The PDK used here is IHP SG13G2 with a modified .lib file: the timing, capacitance and power values were changed, while the .lef, .gds and wire RC files are unchanged. All results below are for the modified .lib, and differ from what the original PDK gives.

File: src/rtl/typepkg.sv
// Shared state encoding, default bus addresses and decode helper for the OAM DMA arbiter.
package typepkg;

  typedef enum logic [2:0] {
    IDLE  = 3'd0,
    HALT  = 3'd1,
    ALIGN = 3'd2,
    READ  = 3'd3,
    WRITE = 3'd4
  } dma_state_t;

  localparam logic [15:0] DMA_REG_DEFAULT  = 16'h4014;
  localparam logic [15:0] OAM_PORT_DEFAULT = 16'h2004;
  localparam logic [7:0]  LAST_CNT         = 8'hFF;

  function automatic logic is_trigger(input logic we, input logic [15:0] addr,
                                      input logic [15:0] reg_addr);
    return we && (addr == reg_addr);
  endfunction

endpackage

File: src/rtl/sys_if.sv
// Clock and asynchronous active-low reset bundle shared by system blocks.
interface sys_if;
  logic clk;
  logic n_reset;
  modport sink (input clk, input n_reset);
endinterface

File: src/rtl/oam_dma_arb.sv
// OAM DMA arbiter: halts the CPU and copies one 256-byte page to the OAM port.
// Optional macro OAM_DMA_ALIGN_EN adds the read/write parity alignment cycle.
module oam_dma_arb
  import typepkg::*;
#(
  parameter logic [15:0] DMA_REG  = DMA_REG_DEFAULT,
  parameter logic [15:0] OAM_PORT = OAM_PORT_DEFAULT
) (
  sys_if.sink         sys,
  input  logic        cpu_we,
  input  logic [15:0] cpu_addr,
  input  logic [7:0]  cpu_dout,
  output logic        cpu_rdy,
  output logic        bus_we,
  output logic [15:0] bus_addr,
  output logic [7:0]  bus_dout,
  input  logic [7:0]  bus_din,
  output logic        dma_busy
);

  dma_state_t  state_r;
  dma_state_t  state_s;
  logic [7:0]  page_r;
  logic [7:0]  cnt_r;
  logic [7:0]  byte_r;
  logic        cpu_rdy_r;
  logic        dma_busy_r;
  logic        trigger_s;
  logic        last_s;
  logic        bus_we_s;
  logic [15:0] bus_addr_s;
  logic [7:0]  bus_dout_s;
`ifdef OAM_DMA_ALIGN_EN
  logic        parity_r;
`endif

  assign trigger_s = (state_r == IDLE) && is_trigger(cpu_we, cpu_addr, DMA_REG);
  assign last_s    = (state_r == WRITE) && (cnt_r == LAST_CNT);

  // State register; busy is taken from the next state so it lines up with state_r.
  always_ff @(posedge sys.clk or negedge sys.n_reset) begin
    if (!sys.n_reset) begin
      state_r    <= IDLE;
      dma_busy_r <= 1'b0;
    end else begin
      state_r    <= state_s;
      dma_busy_r <= (state_s != IDLE);
    end
  end

  // Next-state decode.
  always_comb begin
    state_s = state_r;
    case (state_r)
      IDLE: begin
        if (trigger_s) state_s = HALT;
        else           state_s = IDLE;
      end
      HALT: begin
        if (cpu_we) begin
          state_s = HALT;
        end else begin
`ifdef OAM_DMA_ALIGN_EN
          if (parity_r) state_s = ALIGN;
          else          state_s = READ;
`else
          state_s = READ;
`endif
        end
      end
      ALIGN: state_s = READ;
      READ:  state_s = WRITE;
      WRITE: begin
        if (cnt_r == LAST_CNT) state_s = IDLE;
        else                   state_s = READ;
      end
      default: state_s = IDLE;
    endcase
  end

  // Source page, transfer counter and the byte carried from READ to WRITE.
  always_ff @(posedge sys.clk or negedge sys.n_reset) begin
    if (!sys.n_reset) begin
      page_r <= 8'h00;
      cnt_r  <= 8'h00;
      byte_r <= 8'h00;
    end else begin
      if (trigger_s) begin
        page_r <= cpu_dout;
        cnt_r  <= 8'h00;
      end else if (state_r == WRITE) begin
        page_r <= page_r;
        cnt_r  <= cnt_r + 8'h01;
      end else begin
        page_r <= page_r;
        cnt_r  <= cnt_r;
      end
      if (state_r == READ) byte_r <= bus_din;
      else                 byte_r <= byte_r;
    end
  end

  // CPU ready drops after the trigger edge and returns after the last write.
  always_ff @(posedge sys.clk or negedge sys.n_reset) begin
    if (!sys.n_reset) begin
      cpu_rdy_r <= 1'b1;
    end else if (trigger_s) begin
      cpu_rdy_r <= 1'b0;
    end else if (last_s || (state_r == IDLE)) begin
      cpu_rdy_r <= 1'b1;
    end else begin
      cpu_rdy_r <= cpu_rdy_r;
    end
  end

`ifdef OAM_DMA_ALIGN_EN
  // Free-running read/write phase; ALIGN is inserted when HALT ends on the odd phase.
  always_ff @(posedge sys.clk or negedge sys.n_reset) begin
    if (!sys.n_reset) parity_r <= 1'b0;
    else              parity_r <= ~parity_r;
  end
`endif

  // Bus mux: CPU owns the bus outside READ/WRITE, ALIGN suppresses its strobe.
  always_comb begin
    bus_we_s   = cpu_we;
    bus_addr_s = cpu_addr;
    bus_dout_s = cpu_dout;
    case (state_r)
      IDLE, HALT: begin
        bus_we_s   = cpu_we;
        bus_addr_s = cpu_addr;
        bus_dout_s = cpu_dout;
      end
      ALIGN: begin
        bus_we_s   = 1'b0;
        bus_addr_s = cpu_addr;
        bus_dout_s = cpu_dout;
      end
      READ: begin
        bus_we_s   = 1'b0;
        bus_addr_s = {page_r, cnt_r};
        bus_dout_s = byte_r;
      end
      WRITE: begin
        bus_we_s   = 1'b1;
        bus_addr_s = OAM_PORT;
        bus_dout_s = byte_r;
      end
      default: begin
        bus_we_s   = 1'b0;
        bus_addr_s = cpu_addr;
        bus_dout_s = cpu_dout;
      end
    endcase
  end

  assign bus_we   = bus_we_s;
  assign bus_addr = bus_addr_s;
  assign bus_dout = bus_dout_s;
  assign cpu_rdy  = cpu_rdy_r;
  assign dma_busy = dma_busy_r;

endmodule
File: src/flat_wrapper.sv
// flat-port wrapper written by rule: the top's interface ports become plain ports
module oam_dma_arb_flat import typepkg::*;
#(
  parameter logic [15:0] DMA_REG  = DMA_REG_DEFAULT,
  parameter logic [15:0] OAM_PORT = OAM_PORT_DEFAULT
)
  (cpu_we, cpu_addr, cpu_dout, cpu_rdy, bus_we, bus_addr, bus_dout, bus_din, dma_busy, sys_clk, sys_n_reset);
  sys_if sys_i ();
  input  logic cpu_we;
  input  logic [15:0] cpu_addr;
  input  logic [7:0] cpu_dout;
  output logic cpu_rdy;
  output logic bus_we;
  output logic [15:0] bus_addr;
  output logic [7:0] bus_dout;
  input  logic [7:0] bus_din;
  output logic dma_busy;
  input wire logic [$bits(sys_i.clk)-1:0] sys_clk;
  input wire logic [$bits(sys_i.n_reset)-1:0] sys_n_reset;
  assign sys_i.clk = sys_clk;
  assign sys_i.n_reset = sys_n_reset;
  oam_dma_arb #(.DMA_REG(DMA_REG), .OAM_PORT(OAM_PORT)) u_core (.sys(sys_i), .cpu_we(cpu_we), .cpu_addr(cpu_addr), .cpu_dout(cpu_dout), .cpu_rdy(cpu_rdy), .bus_we(bus_we), .bus_addr(bus_addr), .bus_dout(bus_dout), .bus_din(bus_din), .dma_busy(dma_busy));
endmodule
File: config.mk
export PLATFORM = ihp-sg13g2
export DESIGN_NAME = oam_dma_arb_flat
export DESIGN_NICKNAME = d
export VERILOG_FILES = /design/src/rtl/typepkg.sv /design/src/rtl/sys_if.sv /design/src/rtl/oam_dma_arb.sv /design/src/flat_wrapper.sv
export SDC_FILE = /design/constraint.sdc
export NUM_CORES = 1
export LEC_CHECK = 0
export ABC_AREA = 0
export ABC_CLOCK_PERIOD_IN_PS = 1600
export BUFFER_PORTS_ARGS = -buffer_cell sg13g2_buf_2
export CAP_MARGIN = 20
export CELL_PAD_IN_SITES_DETAIL_PLACEMENT = 0
export CELL_PAD_IN_SITES_GLOBAL_PLACEMENT = 1
export CORE_MARGIN = 25
export CORE_UTILIZATION = 40
export CTS_CLUSTER_SIZE = 7
export DETAILED_ROUTE_END_ITERATION = 10
export LIB_FILES = /design/modified/sg13g2_stdcell_typ_1p20V_25C.lib
export PLACE_DENSITY_LB_ADDON = 0.1
export SLEW_MARGIN = 40
export SYNTH_ARGS = -nofsm -noshare
export SYNTH_HDL_FRONTEND = slang
export SYNTH_SLANG_ARGS = --single-unit
File: constraint.sdc
create_clock -name sys_clk -period 1.6 [get_ports sys_clk]
set_clock_uncertainty 0.05 [all_clocks]
set_input_delay 0.4 -clock sys_clk [delete_from_list [all_inputs] [get_ports sys_clk]]
set_output_delay 0.4 -clock sys_clk [all_outputs]
set_load 0.01 [all_outputs]
File: ihp-sg13g2_excerpts/config.mk
# Excerpt of ihp-sg13g2/config.mk
# A value set with ?= is a default, which the design's own settings replace.
export DONT_USE_CELLS += \
sg13g2_lgcp_1 \
sg13g2_sighold \
sg13g2_slgcp_1 \
sg13g2_dfrbp_2
export IO_PLACER_V ?= Metal2
export IO_PLACER_H ?= Metal3
export CORE_MARGIN ?= 17.5
export PLACE_DENSITY ?= 0.65
export MIN_ROUTING_LAYER    ?= Metal2
export MAX_ROUTING_LAYER    ?= Metal5
File: ihp-sg13g2_excerpts/tech.lef
# Excerpt of ihp-sg13g2/lef/sg13g2_tech.lef
LAYER Metal2
  TYPE ROUTING ;
  DIRECTION VERTICAL ;
  PITCH 0.48 ;
  WIDTH 0.20 ;
END Metal2
LAYER Metal3
  TYPE ROUTING ;
  DIRECTION HORIZONTAL ;
  PITCH 0.42 ;
  WIDTH 0.20 ;
END Metal3
LAYER Metal4
  TYPE ROUTING ;
  DIRECTION VERTICAL ;
  PITCH 0.48 ;
  WIDTH 0.20 ;
END Metal4
LAYER Metal5
  TYPE ROUTING ;
  DIRECTION HORIZONTAL ;
  PITCH 0.42 ;
  WIDTH 0.20 ;
END Metal5
# Excerpt of ihp-sg13g2/lef/sg13g2_stdcell.lef
SITE CoreSite
  CLASS CORE ;
  SIZE 0.48 BY 3.78 ;
END CoreSite
File: ihp-sg13g2_excerpts/setRC.tcl
# Excerpt of ihp-sg13g2/setRC.tcl
# Resistance in kohm and capacitance in pF, per um of wire. Final timing uses extracted values instead.
set_layer_rc -layer Metal2 -resistance 2.53519E-03 -capacitance 1.69121E-04
set_layer_rc -layer Metal3 -resistance 1.54329E-03 -capacitance 1.82832E-04
set_layer_rc -layer Metal4 -resistance 6.31424E-04 -capacitance 1.66454E-04
set_layer_rc -layer Metal5 -resistance 6.84051E-04 -capacitance 8.57431E-05
set_wire_rc -signal -resistance 2.07259E-03 -capacitance 1.73072E-04
set_wire_rc -clock -resistance 2.48603E-03 -capacitance 1.44812E-04
File: ihp-sg13g2_excerpts/modified/cells.lib
/* modified .lib (not the original values) */
/* An excerpt, not the whole library; the values are the modified ones that the flow read. Cells:
   for some kinds of gate, the type with the most instances after synthesis of the first run. It
   also covers part of the worst setup path after synthesis of the first run. Delay tables are given
   for some arcs of that path, cut to the rows and columns near its slews and loads. Of an arc's
   conditions, only those that set its delay on the path are kept. Further tables are examples, with
   their first few index points only. Other cells, attributes and tables are omitted. */
/* /design/modified/sg13g2_stdcell_typ_1p20V_25C.lib (modified) */
library (sg13g2_stdcell_typ_1p20V_25C) {
  delay_model : table_lookup;
  capacitive_load_unit (1,pf);
  leakage_power_unit : "1pW";
  time_unit : "1ns";
  voltage_unit : "1V";
  input_threshold_pct_fall : 50;
  input_threshold_pct_rise : 50;
  nom_voltage : 1.2;
  output_threshold_pct_fall : 50;
  output_threshold_pct_rise : 50;
  slew_lower_threshold_pct_fall : 20;
  slew_lower_threshold_pct_rise : 20;
  slew_upper_threshold_pct_fall : 80;
  slew_upper_threshold_pct_rise : 80;
  power_lut_template (POWER_7x7ds1) {
    variable_1 : input_transition_time;
    variable_2 : total_output_net_capacitance;
  }
  lu_table_template (TIMING_DELAY_7x7ds1) {
    variable_1 : input_net_transition;
    variable_2 : total_output_net_capacitance;
  }
  power_lut_template (passive_POWER_7x1ds1) {
    variable_1 : input_transition_time;
  }
  cell (sg13g2_a21o_1) {
    area : 12.7008;
    cell_leakage_power : 248.525;
    pin (X) {
      direction : "output";
      function : "((A1*A2)+B1)";
      max_capacitance : 0.3;
      timing () {
        related_pin : "A2";
        timing_sense : positive_unate;
        timing_type : combinational;
        when : "!B1";
        cell_fall (TIMING_DELAY_7x7ds1) {
          index_1 ("0.0186, 0.0966");
          index_2 ("0.001, 0.0234, 0.039");
          values ( \
            "0.107592, 0.176585, 0.215298", \
            "0.14103, 0.210728, 0.249374" \
          );
        }
      }
    }
    pin (A1) {
      direction : "input";
      capacitance : 0.00211971;
    }
    pin (A2) {
      direction : "input";
      capacitance : 0.00218973;
    }
    pin (B1) {
      direction : "input";
      capacitance : 0.00205267;
    }
  }
  cell (sg13g2_and2_1) {
    area : 9.072;
    cell_leakage_power : 158.251;
    pin (X) {
      direction : "output";
      function : "(A*B)";
      max_capacitance : 0.3;
      timing () {
        related_pin : "A";
        timing_sense : positive_unate;
        timing_type : combinational;
        cell_rise (TIMING_DELAY_7x7ds1) {
          index_1 ("0.0186, 0.0966");
          index_2 ("0.001, 0.0234, 0.039");
          values ( \
            "0.0510491, 0.104013, 0.137664", \
            "0.0758351, 0.129549, 0.163141" \
          );
        }
      }
      internal_power () {
        related_pin : "B";
        rise_power (POWER_7x7ds1) {
          index_1 ("0.0186, 0.0966, 0.174");
          index_2 ("0.001, 0.0234");
          values ( \
            "0.00452938, 0.00476266", \
            "0.00438648, 0.00459531", \
            "0.00436045, 0.00453453" \
          );
        }
      }
    }
    pin (A) {
      direction : "input";
      capacitance : 0.00269511;
    }
    pin (B) {
      direction : "input";
      capacitance : 0.00268829;
    }
  }
  cell (sg13g2_buf_2) {
    area : 9.072;
    pin (X) {
      direction : "output";
      function : "A";
      max_capacitance : 0.6;
      timing () {
        related_pin : "A";
        timing_sense : positive_unate;
        timing_type : combinational;
        cell_rise (TIMING_DELAY_7x7ds1) {
          index_1 ("0.0186, 0.0966");
          index_2 ("0.001, 0.0468");
          values ( \
            "0.0734495, 0.165325", \
            "0.122496, 0.215787" \
          );
        }
      }
    }
    pin (A) {
      direction : "input";
      capacitance : 0.00206922;
    }
  }
  cell (sg13g2_buf_4) {
    area : 14.5152;
    cell_leakage_power : 360.969;
    pin (X) {
      direction : "output";
      function : "A";
      max_capacitance : 1.2;
    }
    pin (A) {
      direction : "input";
      capacitance : 0.0029247;
    }
  }
  cell (sg13g2_dfrbpq_1) {
    area : 48.9888;
    cell_leakage_power : 510.516;
    pin (Q) {
      direction : "output";
      function : "IQ";
      max_capacitance : 0.3;
      timing () {
        related_pin : "CLK";
        timing_sense : non_unate;
        timing_type : rising_edge;
        cell_rise (TIMING_DELAY_7x7ds1) {
          index_1 ("0.0186, 0.0966");
          index_2 ("0.001, 0.0234, 0.039");
          values ( \
            "0.154749, 0.21934, 0.262223", \
            "0.191944, 0.257105, 0.300103" \
          );
        }
      }
    }
    pin (CLK) {
      direction : "input";
      capacitance : 0.00232653;
      internal_power () {
        rise_power (passive_POWER_7x1ds1) {
          index_1 ("0.0186, 0.0966");
          values ( \
            "0.0119305, 0.0115133" \
          );
        }
      }
    }
    pin (D) {
      direction : "input";
      capacitance : 0.00119248;
    }
    pin (RESET_B) {
      direction : "input";
      capacitance : 0.00427279;
    }
    ff (IQ,IQN) {
      clear : "RESET_B'";
      clocked_on : "CLK";
      next_state : "D";
    }
  }
  cell (sg13g2_inv_1) {
    area : 5.4432;
    cell_leakage_power : 97.655;
    pin (Y) {
      direction : "output";
      function : "!(A)";
      max_capacitance : 0.3;
      timing () {
        related_pin : "A";
        timing_sense : negative_unate;
        timing_type : combinational;
        cell_rise (TIMING_DELAY_7x7ds1) {
          index_1 ("0.0186, 0.0966");
          index_2 ("0.001, 0.0234, 0.039");
          values ( \
            "0.0238551, 0.0984804, 0.148639", \
            "0.0462067, 0.14776, 0.199917" \
          );
        }
      }
    }
    pin (A) {
      direction : "input";
      capacitance : 0.00255203;
    }
  }
  cell (sg13g2_mux2_1) {
    area : 18.144;
    cell_leakage_power : 241.412;
    pin (X) {
      direction : "output";
      function : "(!S*A0)+(S*A1)";
      max_capacitance : 0.3;
      timing () {
        related_pin : "A0";
        timing_sense : positive_unate;
        timing_type : combinational;
        cell_rise (TIMING_DELAY_7x7ds1) {
          index_1 ("0.0186, 0.0966, 0.174");
          index_2 ("0.001, 0.0234");
          values ( \
            "0.0583219, 0.110455", \
            "0.0845385, 0.136917", \
            "0.102379, 0.155416" \
          );
        }
      }
      internal_power () {
        related_pin : "S";
        rise_power (POWER_7x7ds1) {
          index_1 ("0.0186, 0.0966");
          index_2 ("0.001, 0.0234");
          values ( \
            "0.00544606, 0.00567442", \
            "0.00539126, 0.00560804" \
          );
        }
      }
    }
    pin (A0) {
      direction : "input";
      capacitance : 0.00205761;
    }
    pin (A1) {
      direction : "input";
      capacitance : 0.00213461;
    }
    pin (S) {
      direction : "input";
      capacitance : 0.00373723;
    }
  }
  cell (sg13g2_nand2_1) {
    area : 7.2576;
    pin (Y) {
      direction : "output";
      function : "!(A*B)";
      max_capacitance : 0.3;
      timing () {
        related_pin : "B";
        timing_sense : negative_unate;
        timing_type : combinational;
        cell_fall (TIMING_DELAY_7x7ds1) {
          index_1 ("0.0186, 0.0966, 0.174");
          index_2 ("0.001, 0.0234");
          values ( \
            "0.0375152, 0.137147", \
            "0.063873, 0.176614", \
            "0.0791492, 0.210104" \
          );
        }
      }
    }
    pin (A) {
      direction : "input";
      capacitance : 0.00256848;
    }
    pin (B) {
      direction : "input";
      capacitance : 0.00265053;
    }
  }
  cell (sg13g2_nand3_1) {
    area : 9.072;
    cell_leakage_power : 160.42;
    pin (Y) {
      direction : "output";
      function : "!(A*B*C)";
      max_capacitance : 0.3;
    }
    pin (A) {
      direction : "input";
      capacitance : 0.002563;
    }
    pin (B) {
      direction : "input";
      capacitance : 0.00267845;
    }
    pin (C) {
      direction : "input";
      capacitance : 0.00265146;
    }
  }
  cell (sg13g2_nor2_2) {
    area : 10.8864;
    pin (Y) {
      direction : "output";
      function : "!(A+B)";
      max_capacitance : 0.3;
      timing () {
        related_pin : "B";
        timing_sense : negative_unate;
        timing_type : combinational;
        cell_rise (TIMING_DELAY_7x7ds1) {
          index_1 ("0.0186, 0.0966");
          index_2 ("0.001, 0.0234");
          values ( \
            "0.0354094, 0.113222", \
            "0.0588068, 0.151896" \
          );
        }
      }
    }
    pin (A) {
      direction : "input";
      capacitance : 0.00510692;
    }
    pin (B) {
      direction : "input";
      capacitance : 0.0049318;
    }
  }
  cell (sg13g2_nor4_1) {
    area : 10.8864;
    cell_leakage_power : 117.719;
    pin (Y) {
      direction : "output";
      function : "!(A+B+C+D)";
      max_capacitance : 0.3;
    }
    pin (A) {
      direction : "input";
      capacitance : 0.00262834;
    }
    pin (B) {
      direction : "input";
      capacitance : 0.00264264;
    }
    pin (C) {
      direction : "input";
      capacitance : 0.00261565;
    }
    pin (D) {
      direction : "input";
      capacitance : 0.00249268;
    }
  }
  cell (sg13g2_o21ai_1) {
    area : 9.072;
    cell_leakage_power : 158.3;
    pin (Y) {
      direction : "output";
      function : "!((A1+A2)*B1)";
      max_capacitance : 0.3;
      timing () {
        related_pin : "A1";
        timing_sense : negative_unate;
        timing_type : combinational;
        cell_rise (TIMING_DELAY_7x7ds1) {
          index_1 ("0.0186, 0.0966");
          index_2 ("0.001, 0.0234, 0.039");
          values ( \
            "0.0681783, 0.2281, 0.337604", \
            "0.0972553, 0.261153, 0.370945" \
          );
        }
      }
    }
    pin (A1) {
      direction : "input";
      capacitance : 0.00262981;
    }
    pin (A2) {
      direction : "input";
      capacitance : 0.00260567;
    }
    pin (B1) {
      direction : "input";
      capacitance : 0.00250351;
    }
  }
  cell (sg13g2_or2_1) {
    area : 9.072;
    cell_leakage_power : 122.938;
    pin (X) {
      direction : "output";
      function : "(A+B)";
      max_capacitance : 0.3;
      timing () {
        related_pin : "A";
        timing_sense : positive_unate;
        timing_type : combinational;
        cell_rise (TIMING_DELAY_7x7ds1) {
          index_1 ("0.0186, 0.0966");
          index_2 ("0.001, 0.0234, 0.039");
          values ( \
            "0.052421, 0.113777, 0.15417", \
            "0.0869833, 0.148826, 0.189268" \
          );
        }
      }
    }
    pin (A) {
      direction : "input";
      capacitance : 0.00229594;
    }
    pin (B) {
      direction : "input";
      capacitance : 0.00213632;
    }
  }
  cell (sg13g2_xnor2_1) {
    area : 14.5152;
    cell_leakage_power : 282.412;
    pin (Y) {
      direction : "output";
      function : "!(A^B)";
      max_capacitance : 0.3;
      timing () {
        related_pin : "A";
        timing_sense : non_unate;
        timing_type : combinational;
        cell_rise (TIMING_DELAY_7x7ds1) {
          index_1 ("0.0186, 0.0966, 0.174");
          index_2 ("0.001, 0.0234");
          values ( \
            "0.041341, 0.141675", \
            "0.0622727, 0.166123", \
            "0.0752759, 0.187239" \
          );
        }
      }
    }
    pin (A) {
      direction : "input";
      capacitance : 0.00601532;
    }
    pin (B) {
      direction : "input";
      capacitance : 0.00544449;
    }
  }
}
# results with the modified .lib
Cells and area after synthesis of the first run, for the excerpt's cell types --
Cells by type:
- dfrbpq_1 | number 29, area 1420.7 µm²
- and2_1 | number 25, area 226.8 µm²
- mux2_1 | number 24, area 435.5 µm²
- a21o_1 | number 14, area 177.8 µm²
- nand3_1 | number 9, area 81.6 µm²
- xnor2_1 | number 8, area 116.1 µm²
- buf_4 | number 4, area 58.1 µm²
- o21ai_1 | number 4, area 36.3 µm²
- nand2_1 | number 4, area 29.0 µm²
- inv_1 | number 4, area 21.8 µm²
- nor4_1 | number 3, area 32.7 µm²
- buf_2 | number 3, area 27.2 µm²
- or2_1 | number 3, area 27.2 µm²
- nor2_2 | number 2, area 21.8 µm²
- other types (11) | number 25, area 299.4 µm²
- all cells | number 161, area 3011.9 µm²

Cell delays on the worst setup path before layout of the first run --
No wires, ideal clock.
Launch: kind flip-flop to output port, launch clock arrival 0.0000 ns
Arc by arc:
- dfrbpq_1 | timing arc CLK->Q, edges rise->rise, input slew 0.0000 ns, fanout 1, load 0.0021 pF, cell delay 0.1491 ns
- buf_2 | timing arc A->X, edges rise->rise, input slew 0.0212 ns, fanout 7, load 0.0234 pF, cell delay 0.1200 ns
- nand2_1 | timing arc B->Y, edges rise->fall, input slew 0.0768 ns, fanout 3, load 0.0097 pF, cell delay 0.0998 ns
- nor2_2 | timing arc B->Y, edges fall->rise, input slew 0.0770 ns, fanout 8, load 0.0224 pF, cell delay 0.1383 ns
- a21oi_2 | timing arc B1->Y, edges rise->fall, input slew 0.1308 ns, fanout 4, load 0.0099 pF, cell delay 0.0661 ns
- buf_4 | timing arc A->X, edges fall->fall, input slew 0.0678 ns, fanout 10, load 0.0339 pF, cell delay 0.1429 ns
- a21o_1 | timing arc A2->X, edges fall->fall, input slew 0.0546 ns, fanout 1, load 0.0100 pF, cell delay 0.1509 ns
At the end point: arrival 0.8671 ns, required time 1.1500 ns, slack 0.2829 ns

# results with the modified .lib
==> results.txt, run 1 <==
Status -> complete, but fails checks
Failing checks -> negative setup slack
Die area -> 18,700 um2
Critical R2R Capture -> u_core.cnt_r[2]
Routed via count -> 1,398
Drt total wl -> 7.01 mm
Post-route setup slack -> -0.0493 ns
Highest Clock Rate -> 606 MHz
Die X -> 137 um
Post-synth top cells -> dfrbpq_1, and2_1, mux2_1, a21o_1, nand3_1
Clock net sink count -> 29
CP Launch Type -> flip-flop
Placed cell count -> 235
Area contributors post-synth -> dfrbpq_1, mux2_1, and2_1
Initial Util -> 42.2%
GP Congestion -> 0.539
Most common cell in the netlist -> dfrbpq_1
Cell taking the most area after synthesis -> dfrbpq_1
Slew Viols, Final -> 0
Critical Path RT -> 1.15 ns
Initial antenna violation count -> 0
Share of post-route cells with drive strength above 1 -> 36.0%
Pre-CTS setup slack -> 0.0115 ns
# Taps -> 0
RSZ-0062 raised after global routing -> yes
R2r setup slk -> 0.22 ns
Min-delay src -> u_core.page_r[6]
P_leak -> 274 nW
Beginning of the critical path -> u_core.state_r[1]
Nets -> 284
DR iter-0 viols -> 98
Clock Tree Buf Depth -> 2
Final setup fails -> 23
Largest net degree at the start of global routing -> 9
Worst slew margin relative to its limit -> 89.8%
Hold Fails Final Rpt -> 0
HPWL after DPL -> 5.74 mm
PD cells -> 341 nW/um2
Root buffer cell -> buf_4
Max Cap Viol -> 0
Top delay family on crit path -> buffers and inverters
Netlist cell types -> 25
Mapped Nets -> 196
Max-fanout violation count -> 0
Hold EP -> u_core.page_r[6]
Router iterations before antenna repair -> 4
Crit-path most repeated cell -> buf_8
HP Class -> reg2reg
Core area -> 7150 um2
Hold slack final -> 0.237 ns
Yosys warns -> 1
Peak VDD IR -> 3.08 mV
Tmin final -> 1.65 ns
Vias per cell -> 5.59
Antenna Cells -> 0
Sequential-to-total area share from yosys stat -> 47.2%
Synthesized flop and latch total -> 29
IO Pins -> 62
Worst-Skew Late Latency -> 0.28 ns
Stages on worst setup path -> 6
Mapped Area -> 3010 um2
CP Class -> reg2out
# hold bufs at CTS -> 0
Num CTS Buffers -> 9
Hold Path Stages -> 1
CP cell instances -> nand2_2 -> nor2_2 -> a21oi_2 -> buf_8 -> a21o_1 -> buf_8
Fin crit share -> 103%
Standard-cell row count -> 22
Post-synth top flop -> dfrbpq_1
Avg Inst Size Synth -> 18.7 um2
Die Y -> 137 um
DRC -> 0
Gr ovfl total -> 0
Worst-Margin Slew -> 0.256 ns
Post-DRT Antenna Nets -> 0
CP Capture Type -> output port
Crit Path Max Fanout -> 5
Worst-path clk slew -> 0.05 ns
# H-tree levels -> 3
Number of global-route vias before repair -> 1,556
Worst path slowest cell -> dfrbpq_2
Area growth, synth to finish -> 39.0%
First-pass GRT wire length -> 10.5 mm
TritonCTS clock tree -> built
Port bufs -> 61
Non-filler instance count after layout -> 250
GR Util All Layers -> 5.32%
Cells after synthesis -> 161
Top-area cell type share of the netlist area -> 47.2%
DR WL/cell -> 28.0 um
Worst path bufs/invs -> 2
CP peak stage delay -> 0.21 ns
Worst flop-to-flop path startpoint -> u_core.state_r[2]
Worst Path Arrival -> 1.20 ns
FF-to-FF path depth -> 7
==> cells by family after synthesis <==
logic type	Yosys count	share of synthesized area (%)
DFF	29	47.2
AOI/OAI and AO/OA	21	8.19
muxes	24	14.5
buffers and inverters	15	5.60
xor gates and xnor gates	9	4.34
and+or+nand+nor	63	20.2
==> worst max-delay path by stage <==
stage                            endpoint  slack (ns)
final                         bus_addr[0]       -0.05
after CTS                     bus_addr[0]       -0.07
after floorplan              bus_addr[12]        0.28
after global placement    u_core.cnt_r[2]        0.04
after detailed placement  u_core.cnt_r[2]        0.01
after global routing          bus_addr[0]       -0.18
==> routing by layer <==
layer   up-vias  routed length [um]  global-route usage (%)  part of all wire (%)
Metal5        -                   0                       0                     0
Metal4        0                  58                       0                  0.83
Metal3       16                3140                    8.59                    45
Metal2      625                3810                    13.2                    54
Metal1      757                   -                       -                     -
==> registers in the layout, summed over array words and instances (netlist names) <==
signal,count
u_core.cpu_rdy,1
u_core.dma_busy,1
u_core.byte_r,8
u_core.page_r,8
u_core.cnt_r,8
u_core.state_r,3
==> worst reg2reg max path: cells and delay by family (launching register included) <==
family	cells	stage delay, ns
buf+inv	3	0.49
flops	1	0.22
simple gates	4	0.51
==> where the power goes <==
part / switching [mW] / internal [mW]
Clock: 0.157 / 0.162
Sequential: 0.00283 / 1.04
Combinational: 0.0292 / 0.0330
Total: 0.189 / 1.24
==> layout make-up <==
cell class | instances | area, um2
fill | 376 | 2960
clock buffer | 9 | 131
inverter | 4 | 21.8
clock inverter | 3 | 16.3
timing repair buffer | 88 | 1160
sequential | 29 | 1430
multi-input combinational | 117 | 1430
==> through the flow <==
stage                     util [%]  area (um2)  total power [mW]  setup TNS (ns)
after global routing          58.6        4190              1.48           -3.31
final                         58.6        4190              1.43          -0.758
after global placement        50.4        3600              1.11               0
after detailed placement      50.4        3600              1.11               0
after floorplan                  -        3010              1.07               0
after CTS                     57.4        4100              1.44          -0.868
==> repair_timing <==
item | CTS | global route
pin swaps | 10 | 7
setup endpoints to repair | 22 | 24
setup buffers | 3 | 0
gates resized for setup | 30 | 7
cloned | 0 | 0
==> layout by cell type, fill, tap and decap left out <==
cell type  Yosys  layout
xnor2_1        8       8
nand3_1        9       9
xor2_1         1       1
dfrbpq_2       0       3
nand2b_1       6       6
nor4_1         3       3
and2_1        25      25
dfrbpq_1      29      26
buf_8          2      22
and3_1         2       2
a21o_1        14      14
o21ai_1        4       4
nand2_1        4       1
or2_1          3       3
nand4_1        6       6
buf_16         0       2
nor4_2         1       1
a21oi_1        2       2
nand2_2        0       3
buf_2          3      47
mux2_1        24      24
a21oi_2        1       1
inv_1          4       7
buf_1          2      17
nor2_2         2       2
buf_4          4       9
and4_1         1       1
nor3_1         1       1
(Power assumes the default switching activity.)
==> run 2, diff against run 1 <==
--- a/config.mk
+++ b/config.mk
@@ -5,14 +5,14 @@
 export SDC_FILE = /design/constraint.sdc
 export NUM_CORES = 1
 export LEC_CHECK = 0
-export ABC_AREA = 0
+export ABC_AREA = 1
 export ABC_CLOCK_PERIOD_IN_PS = 1600
 export BUFFER_PORTS_ARGS = -buffer_cell sg13g2_buf_2
 export CAP_MARGIN = 20
 export CELL_PAD_IN_SITES_DETAIL_PLACEMENT = 0
 export CELL_PAD_IN_SITES_GLOBAL_PLACEMENT = 1
 export CORE_MARGIN = 25
-export CORE_UTILIZATION = 40
+export CORE_UTILIZATION = 39
 export CTS_CLUSTER_SIZE = 7
 export DETAILED_ROUTE_END_ITERATION = 10
 export LIB_FILES = /design/modified/sg13g2_stdcell_typ_1p20V_25C.lib
# results with the modified .lib
==> results.txt, run 2 <==
Area contributors post-synth -> dfrbpq_1, nand2_1, nor2_1
Top delay family on crit path -> buffers and inverters
CP peak stage delay -> 0.21 ns (about the same)
Nets -> 345 (+21%)
Post-synth top cells -> nand2_1, nor2_1, inv_1, dfrbpq_1, o21ai_1
IO Pins -> 62 (unchanged)
Netlist cell types -> 21 (-16%)
FF-to-FF path depth -> 8 (+1)
Min-delay src -> cpu_we
CP Capture Type -> output port
CP Launch Type -> flip-flop
Post-synth top flop -> dfrbpq_1
Final setup fails -> 24 (+4.3%)
Vias per cell -> 5.14 (-8.1%)
Top-area cell type share of the netlist area -> 47.1% (about the same)
Post-route setup slack -> -0.127 ns (-0.0781 ns)
Commonest non-fill, non-tap cell in the layout -> buf_2
GP Congestion -> 0.500 (-7.3%)
Worst path slowest cell -> dfrbpq_2
Drt total wl -> 7.29 mm (+4.1%)
DR iter-0 viols -> 78 (-20%)
Clock net sink count -> 29 (unchanged)
Cell taking the most area after synthesis -> dfrbpq_1
Max Cap Viol -> 0 (unchanged)
Non-Filler Cell Area, Final -> 4240 um2 (+1.2%)
HP Class -> in2reg
Hold slack final -> 0.227 ns (-0.0108 ns)
Largest net degree at the start of global routing -> 9 (unchanged)
DRT Metal2 WL -> 3.98 mm (+4.7%)
Share of post-route cells with drive strength above 1 -> 39.2% (+3.2 points)
# H-tree levels -> 3 (unchanged)
First-pass GRT wire length -> 11.1 mm (+5.7%)
Non-filler instance count after layout -> 311 (+24%)
Crit Path Max Fanout -> 4 (-1)
Post-DRT Antenna Nets -> 0 (unchanged)
Gr ovfl total -> 0 (unchanged)
Crit-path most repeated cell -> buf_2
Highest Clock Rate -> 579 MHz (-4.5%)
Cells after synthesis -> 211 (+31%)
Avg Inst Size Synth -> 14.3 um2 (-24%)
Failing checks -> negative setup slack
Final Util -> 58.3% (-0.29 points)
Worst-Margin Slew -> 0.270 ns (+0.0134 ns)
Die area -> 19,000 um2 (+1.7%)
Critical Path RT -> 1.15 ns (about the same)
Number of global-route vias before repair -> 1,750 (+12%)
Biggest regs -> u_core.byte_r (8), u_core.cnt_r (8), u_core.page_r (8)
Initial Util -> 41.5% (-0.67 points)
Commonest non-fill, non-tap cells in the layout -> buf_2, inv_1, nor2_1
Metal3 WL -> 3.23 mm (+2.8%)
Mapped Nets -> 246 (+26%)
Worst Path Arrival -> 1.28 ns (+0.08 ns)
TritonCTS clock tree -> built
Sequential-to-total area share from yosys stat -> 47.1% (about the same)
Tmin final -> 1.73 ns (+0.0781 ns)
Core area -> 7260 um2 (+1.7%)
Routed via count -> 1,598 (+14%)
CP Class -> reg2out
Critical R2R Capture -> u_core.page_r[5]
PD cells -> 341 nW/um2 (about the same)
Synthesized flop and latch total -> 29 (unchanged)
DRC -> 0 (unchanged)
Router iterations before antenna repair -> 4 (unchanged)
Setup TNS Final -> -2.17 ns (-1.41 ns)
Root buffer cell -> buf_4
HPWL after DPL -> 5.81 mm (+1.2%)
WL Metal4 -> 74 um (+28%)
Worst path bufs/invs -> 5 (+3)
Slew Viols, Final -> 0 (unchanged)
Mapped Area -> 3010 um2 (about the same)
Clock Tree Buf Depth -> 2 (unchanged)
Worst-path clk slew -> 0.04 ns (about the same)
Worst slew margin relative to its limit -> 89.2% (-0.53 points)
R2r setup slk -> 0.19 ns (-0.03 ns)
Status -> complete, but fails checks
Cell area after placement -> 3620 um2 (+0.50%)
DR WL/cell -> 23.4 um (-16%)
Antenna Cells -> 0 (unchanged)
CP cell instances -> inv_4 -> nor3_2 -> buf_2 -> buf_8 -> buf_1 -> o21ai_1 -> buf_2
Hold EP -> u_core.state_r[1]
Initial antenna violation count -> 0 (unchanged)
# hold bufs at CTS -> 0 (unchanged)
Peak VDD IR -> 3.74 mV (+22%)
Area growth, synth to finish -> 40.6%
Die Y -> 138 um (+0.83%)
Worst flop-to-flop path startpoint -> u_core.state_r[0]
Yosys warns -> 1 (unchanged)
P_leak -> 266 nW (-3.0%)
Port bufs -> 61 (unchanged)
Max-fanout violation count -> 0 (unchanged)
Worst-Skew Late Latency -> 0.29 ns (about the same)
Standard-cell row count -> 22 (unchanged)
Num CTS Buffers -> 9 (unchanged)
GR Util All Layers -> 5.25% (-0.068 points)
RSZ-0062 raised after global routing -> yes
Hold Fails Final Rpt -> 0 (unchanged)
# Taps -> 0 (unchanged)
Fin crit share -> 108% (+4.9 points)
Placed cell count -> 286 (+22%)
Hold Path Stages -> 2 (+1)
Die X -> 138 um (+0.83%)
run 2: cell count changes in the layout (fill, tap and decap cells not counted), sizes merged, moves of 7 or more:
cell,delta
a21o,-14
a21oi,+11
and2,-23
buf,+7
inv,+31
mux2,-16
nand2,+31
nor2,+34
nor3,+10
o21ai,+21
xnor2,-8
run 2: layout make-up:
cell class	instances	area, um2
Inverter	35	207
Timing Repair Buffer	95	1080
Clock buffer	9	131
Fill cell	429	3030
Clock inverter	3	16.3
Multi-Input combinational cell	140	1380
Sequential cell	29	1430
run 2: where the power goes:
| group | total (mW) | switching [mW] | internal (mW) |
|---|---|---|---|
| Combinational | 0.0762 | 0.0366 | 0.0396 |
| Sequential | 1.04 | 0.00354 | 1.04 |
| Clock | 0.326 | 0.164 | 0.162 |
run 2: through the flow:
stage          setup WS [ns]  power (mW)
2_1_floorplan          0.291        1.07
3_3_place_gp           0.107        1.11
3_5_place_dp          0.0945        1.11
4_1_cts               -0.131        1.45
5_1_grt               -0.217        1.49
6_report              -0.127        1.44
run 2: cells by family (layout without fill, tap and decap cells):
group	after synthesis	after routing	share of synthesized area, %
compound gates	39	39	13.2
buf+inv	42	142	9.81
flops	29	29	47.1
mux	8	8	4.82
simple gates	93	93	25.0
run 2: repair_timing:
item / in CTS / in global routing
pin swaps: 5 / 1
resized for setup: 41 / 16
setup buffers: 6 / 9
setup endpoints to repair: 24 / 24
run 2: worst max path at each step:
stage	from	end	slack [ns]	cells after the start
floorplan	u_core.state_r[1]	bus_addr[11]	0.29	6
global route	u_core.state_r[1]	bus_addr[7]	-0.22	8
finish	u_core.state_r[1]	bus_addr[13]	-0.13	7
CTS	u_core.state_r[1]	bus_addr[8]	-0.13	7
global placement	cpu_addr[13]	u_core.page_r[3]	0.11	7
detailed placement	cpu_addr[13]	u_core.page_r[4]	0.09	7
run 2: layer usage:
| metal | vias to the layer above | part of all wire (%) | track usage, % |
|---|---|---|---|
| Metal5 | - | 0 | 0 |
| Metal2 | 693 | 55 | 12.9 |
| Metal3 | 12 | 44 | 8.52 |
| Metal4 | 0 | 1.0 | 0 |
| Metal1 | 893 | - | - |
==> run 3, diff against run 2 <==
--- a/config.mk
+++ b/config.mk
@@ -11,6 +11,7 @@
 export CAP_MARGIN = 20
 export CELL_PAD_IN_SITES_DETAIL_PLACEMENT = 0
 export CELL_PAD_IN_SITES_GLOBAL_PLACEMENT = 1
+export CORE_ASPECT_RATIO = 0.5
 export CORE_MARGIN = 25
 export CORE_UTILIZATION = 39
 export CTS_CLUSTER_SIZE = 7
# results with the modified .lib
==> results.txt, run 3 (same netlist as run 2, synthesis figures left out) <==
DRC -> 0 (unchanged)
Nets -> 353 (+2.3%)
Standard-cell row count -> 16 (-27%)
First-pass GRT wire length -> 11.7 mm (+5.3%)
Clock net sink count -> 29 (unchanged)
GP Congestion -> 0.509 (+1.8%)
Commonest non-fill, non-tap cell in the layout -> buf_2
Commonest non-fill, non-tap cells in the layout -> buf_2, inv_1, buf_1
Sw Share -> 13.4% (-0.72 points)
CP peak stage delay -> 0.21 ns (about the same)
Root buffer cell -> buf_4
Worst slew margin relative to its limit -> 89.1% (-0.16 points)
Status -> complete, but fails checks
Crit Path Max Fanout -> 4 (unchanged)
CP Class -> reg2out
Pre-CTS setup slack -> -0.0210 ns (-0.116 ns)
DR iter-0 viols -> 76 (-2.6%)
Peak VDD IR -> 5.00 mV (+34%)
Post-DRT Antenna Nets -> 0 (unchanged)
Slew Viols, Final -> 0 (unchanged)
Clock share of power -> 21.9% (-0.7 points)
IO Pins -> 62 (unchanged)
Clock Tree Buf Depth -> 2 (unchanged)
Antenna Cells -> 0 (unchanged)
Max Cap Viol -> 0 (unchanged)
Biggest regs -> u_core.byte_r (8), u_core.cnt_r (8), u_core.page_r (8)
Die X -> 174 um (+26%)
Combinational Power Share -> 5.2% (about the same)
Worst path slowest cell -> dfrbpq_2
Router iterations before antenna repair -> 4 (unchanged)
Final setup fails -> 24 (unchanged)
Max-fanout violation count -> 0 (unchanged)
CP Launch Type -> flip-flop
CP cell instances -> inv_4 -> nor3_2 -> nor2_2 -> buf_2 -> buf_8 -> inv_8 -> o21ai_1 -> buf_2
Worst-Margin Slew -> 0.273 ns (+0.00391 ns)
Highest Clock Rate -> 577 MHz (-0.41%)
Number of global-route vias before repair -> 1,777 (+1.5%)
# hold bufs at CTS -> 0 (unchanged)
Fin crit share -> 108% (+0.45 points)
Port bufs -> 61 (unchanged)
Final Util -> 57.6% (-0.73 points)
Post-route setup slack -> -0.135 ns (-0.00718 ns)
DR WL/cell -> 24.1 um (+2.9%)
Crit-path most repeated cell -> buf_2
Initial Util -> 40.2% (-1.2 points)
Gr ovfl total -> 0 (unchanged)
FF-to-FF path depth -> 15 (+7)
Largest net degree at the start of global routing -> 9 (unchanged)
Net Switching -> 0.192 mW (-6.0%)
Routed via count -> 1,637 (+2.4%)
CP Capture Type -> output port
Power Internal -> 1.24 mW (-0.17%)
Part of the power in registers -> 72.9% (+0.8 points)
Hold Path Stages -> 2 (unchanged)
GR Util All Layers -> 5.41% (+0.17 points)
Hold Fails Final Rpt -> 0 (unchanged)
Tmin final -> 1.73 ns (+0.00718 ns)
Area growth, synth to finish -> 43.1%
RSZ-0062 raised after global routing -> yes
# Taps -> 0 (unchanged)
PD cells -> 331 nW/um2 (-2.7%)
Core area -> 7490 um2 (+3.1%)
Worst-path clk slew -> 0.04 ns (about the same)
Tot Pwr -> 1.43 mW (-1.0%)
HP Class -> reg2reg
Worst Path Arrival -> 1.28 ns (about the same)
Worst-Skew Late Latency -> 0.29 ns (about the same)
Die Y -> 112 um (-19%)
HPWL after DPL -> 6.11 mm (+5.1%)
TritonCTS clock tree -> built
Non-filler instance count after layout -> 319 (+2.6%)
Die area -> 19,600 um2 (+2.8%)
Critical Path RT -> 1.15 ns (about the same)
Share of post-route cells with drive strength above 1 -> 38.6% (-0.67 points)
P_leak -> 286 nW (+7.7%)
# H-tree levels -> 3 (unchanged)
Drt total wl -> 7.70 mm (+5.6%)
Failing checks -> negative setup slack
Vias per cell -> 5.13 (-0.13%)
Placed cell count -> 284 (-0.70%)
Num CTS Buffers -> 9 (unchanged)
Initial antenna violation count -> 0 (unchanged)
Setup TNS Final -> -2.20 ns (-0.0269 ns)
-- run 3: per-stage QoR --
stage | hold slack [ns] | instance area [um2]
finish | 0.240 | 4310
floorplan | 0.212 | 3010
detailed placement | 0.226 | 3610
global route | 0.210 | 4310
global placement | 0.224 | 3610
CTS | 0.225 | 4150
-- run 3: layout make-up --
class                      count  area (um2)
multi-input combinational    140        1370
inverter                      35         214
timing repair buffer         103        1160
clock inverter                 3        16.3
sequential                    29        1430
clock buffer                   9         131
fill                         421        3180
-- run 3: what timing repair did --
action	4_1_cts	5_1_grt
setup buffers	19	8
resized for setup	38	19
setup endpoints to repair	24	25
pin swaps	5	4
-- run 3: worst paths after layout --
kind	startpoint	endpoint	slack, ns
worst max-delay path	u_core.state_r[1]	bus_addr[9]	-0.13
worst min-delay path	u_core.page_r[4]	u_core.page_r[4]	0.24
worst max register to register	u_core.state_r[0]	u_core.cpu_rdy	-0.03
worst min register to register	u_core.page_r[4]	u_core.page_r[4]	0.24
max in group asynchronous	sys_n_reset	u_core.cnt_r[1]	0.81
min in group asynchronous	sys_n_reset	u_core.cpu_rdy	0.32
-- run 3: power groups by stage --
stage	registers [mW]	logic [mW]	clock network, mW
6_report	1.04	0.0737	0.314
5_1_grt	1.04	0.0826	0.362
4_1_cts	1.04	0.0735	0.327
3_5_place_dp	1.05	0.0634	0
3_3_place_gp	1.05	0.0625	0
2_1_floorplan	1.05	0.0182	0
-- run 3: worst max-delay path: cells and delay by family, from the launching register on --
kind | cells | cell delay (ns)
buffers and inverters | 5 | 0.45
and+or+nand+nor | 2 | 0.27
AOI/OAI and AO/OA | 1 | 0.06
DFF | 1 | 0.21
-- run 3: routing by layer --
layer,up-vias,track usage (%),wire length [um]
Metal1,910,-,-
Metal2,709,13.4,4240
Metal3,18,8.80,3380
Metal4,0,0,79
Metal5,-,0,0
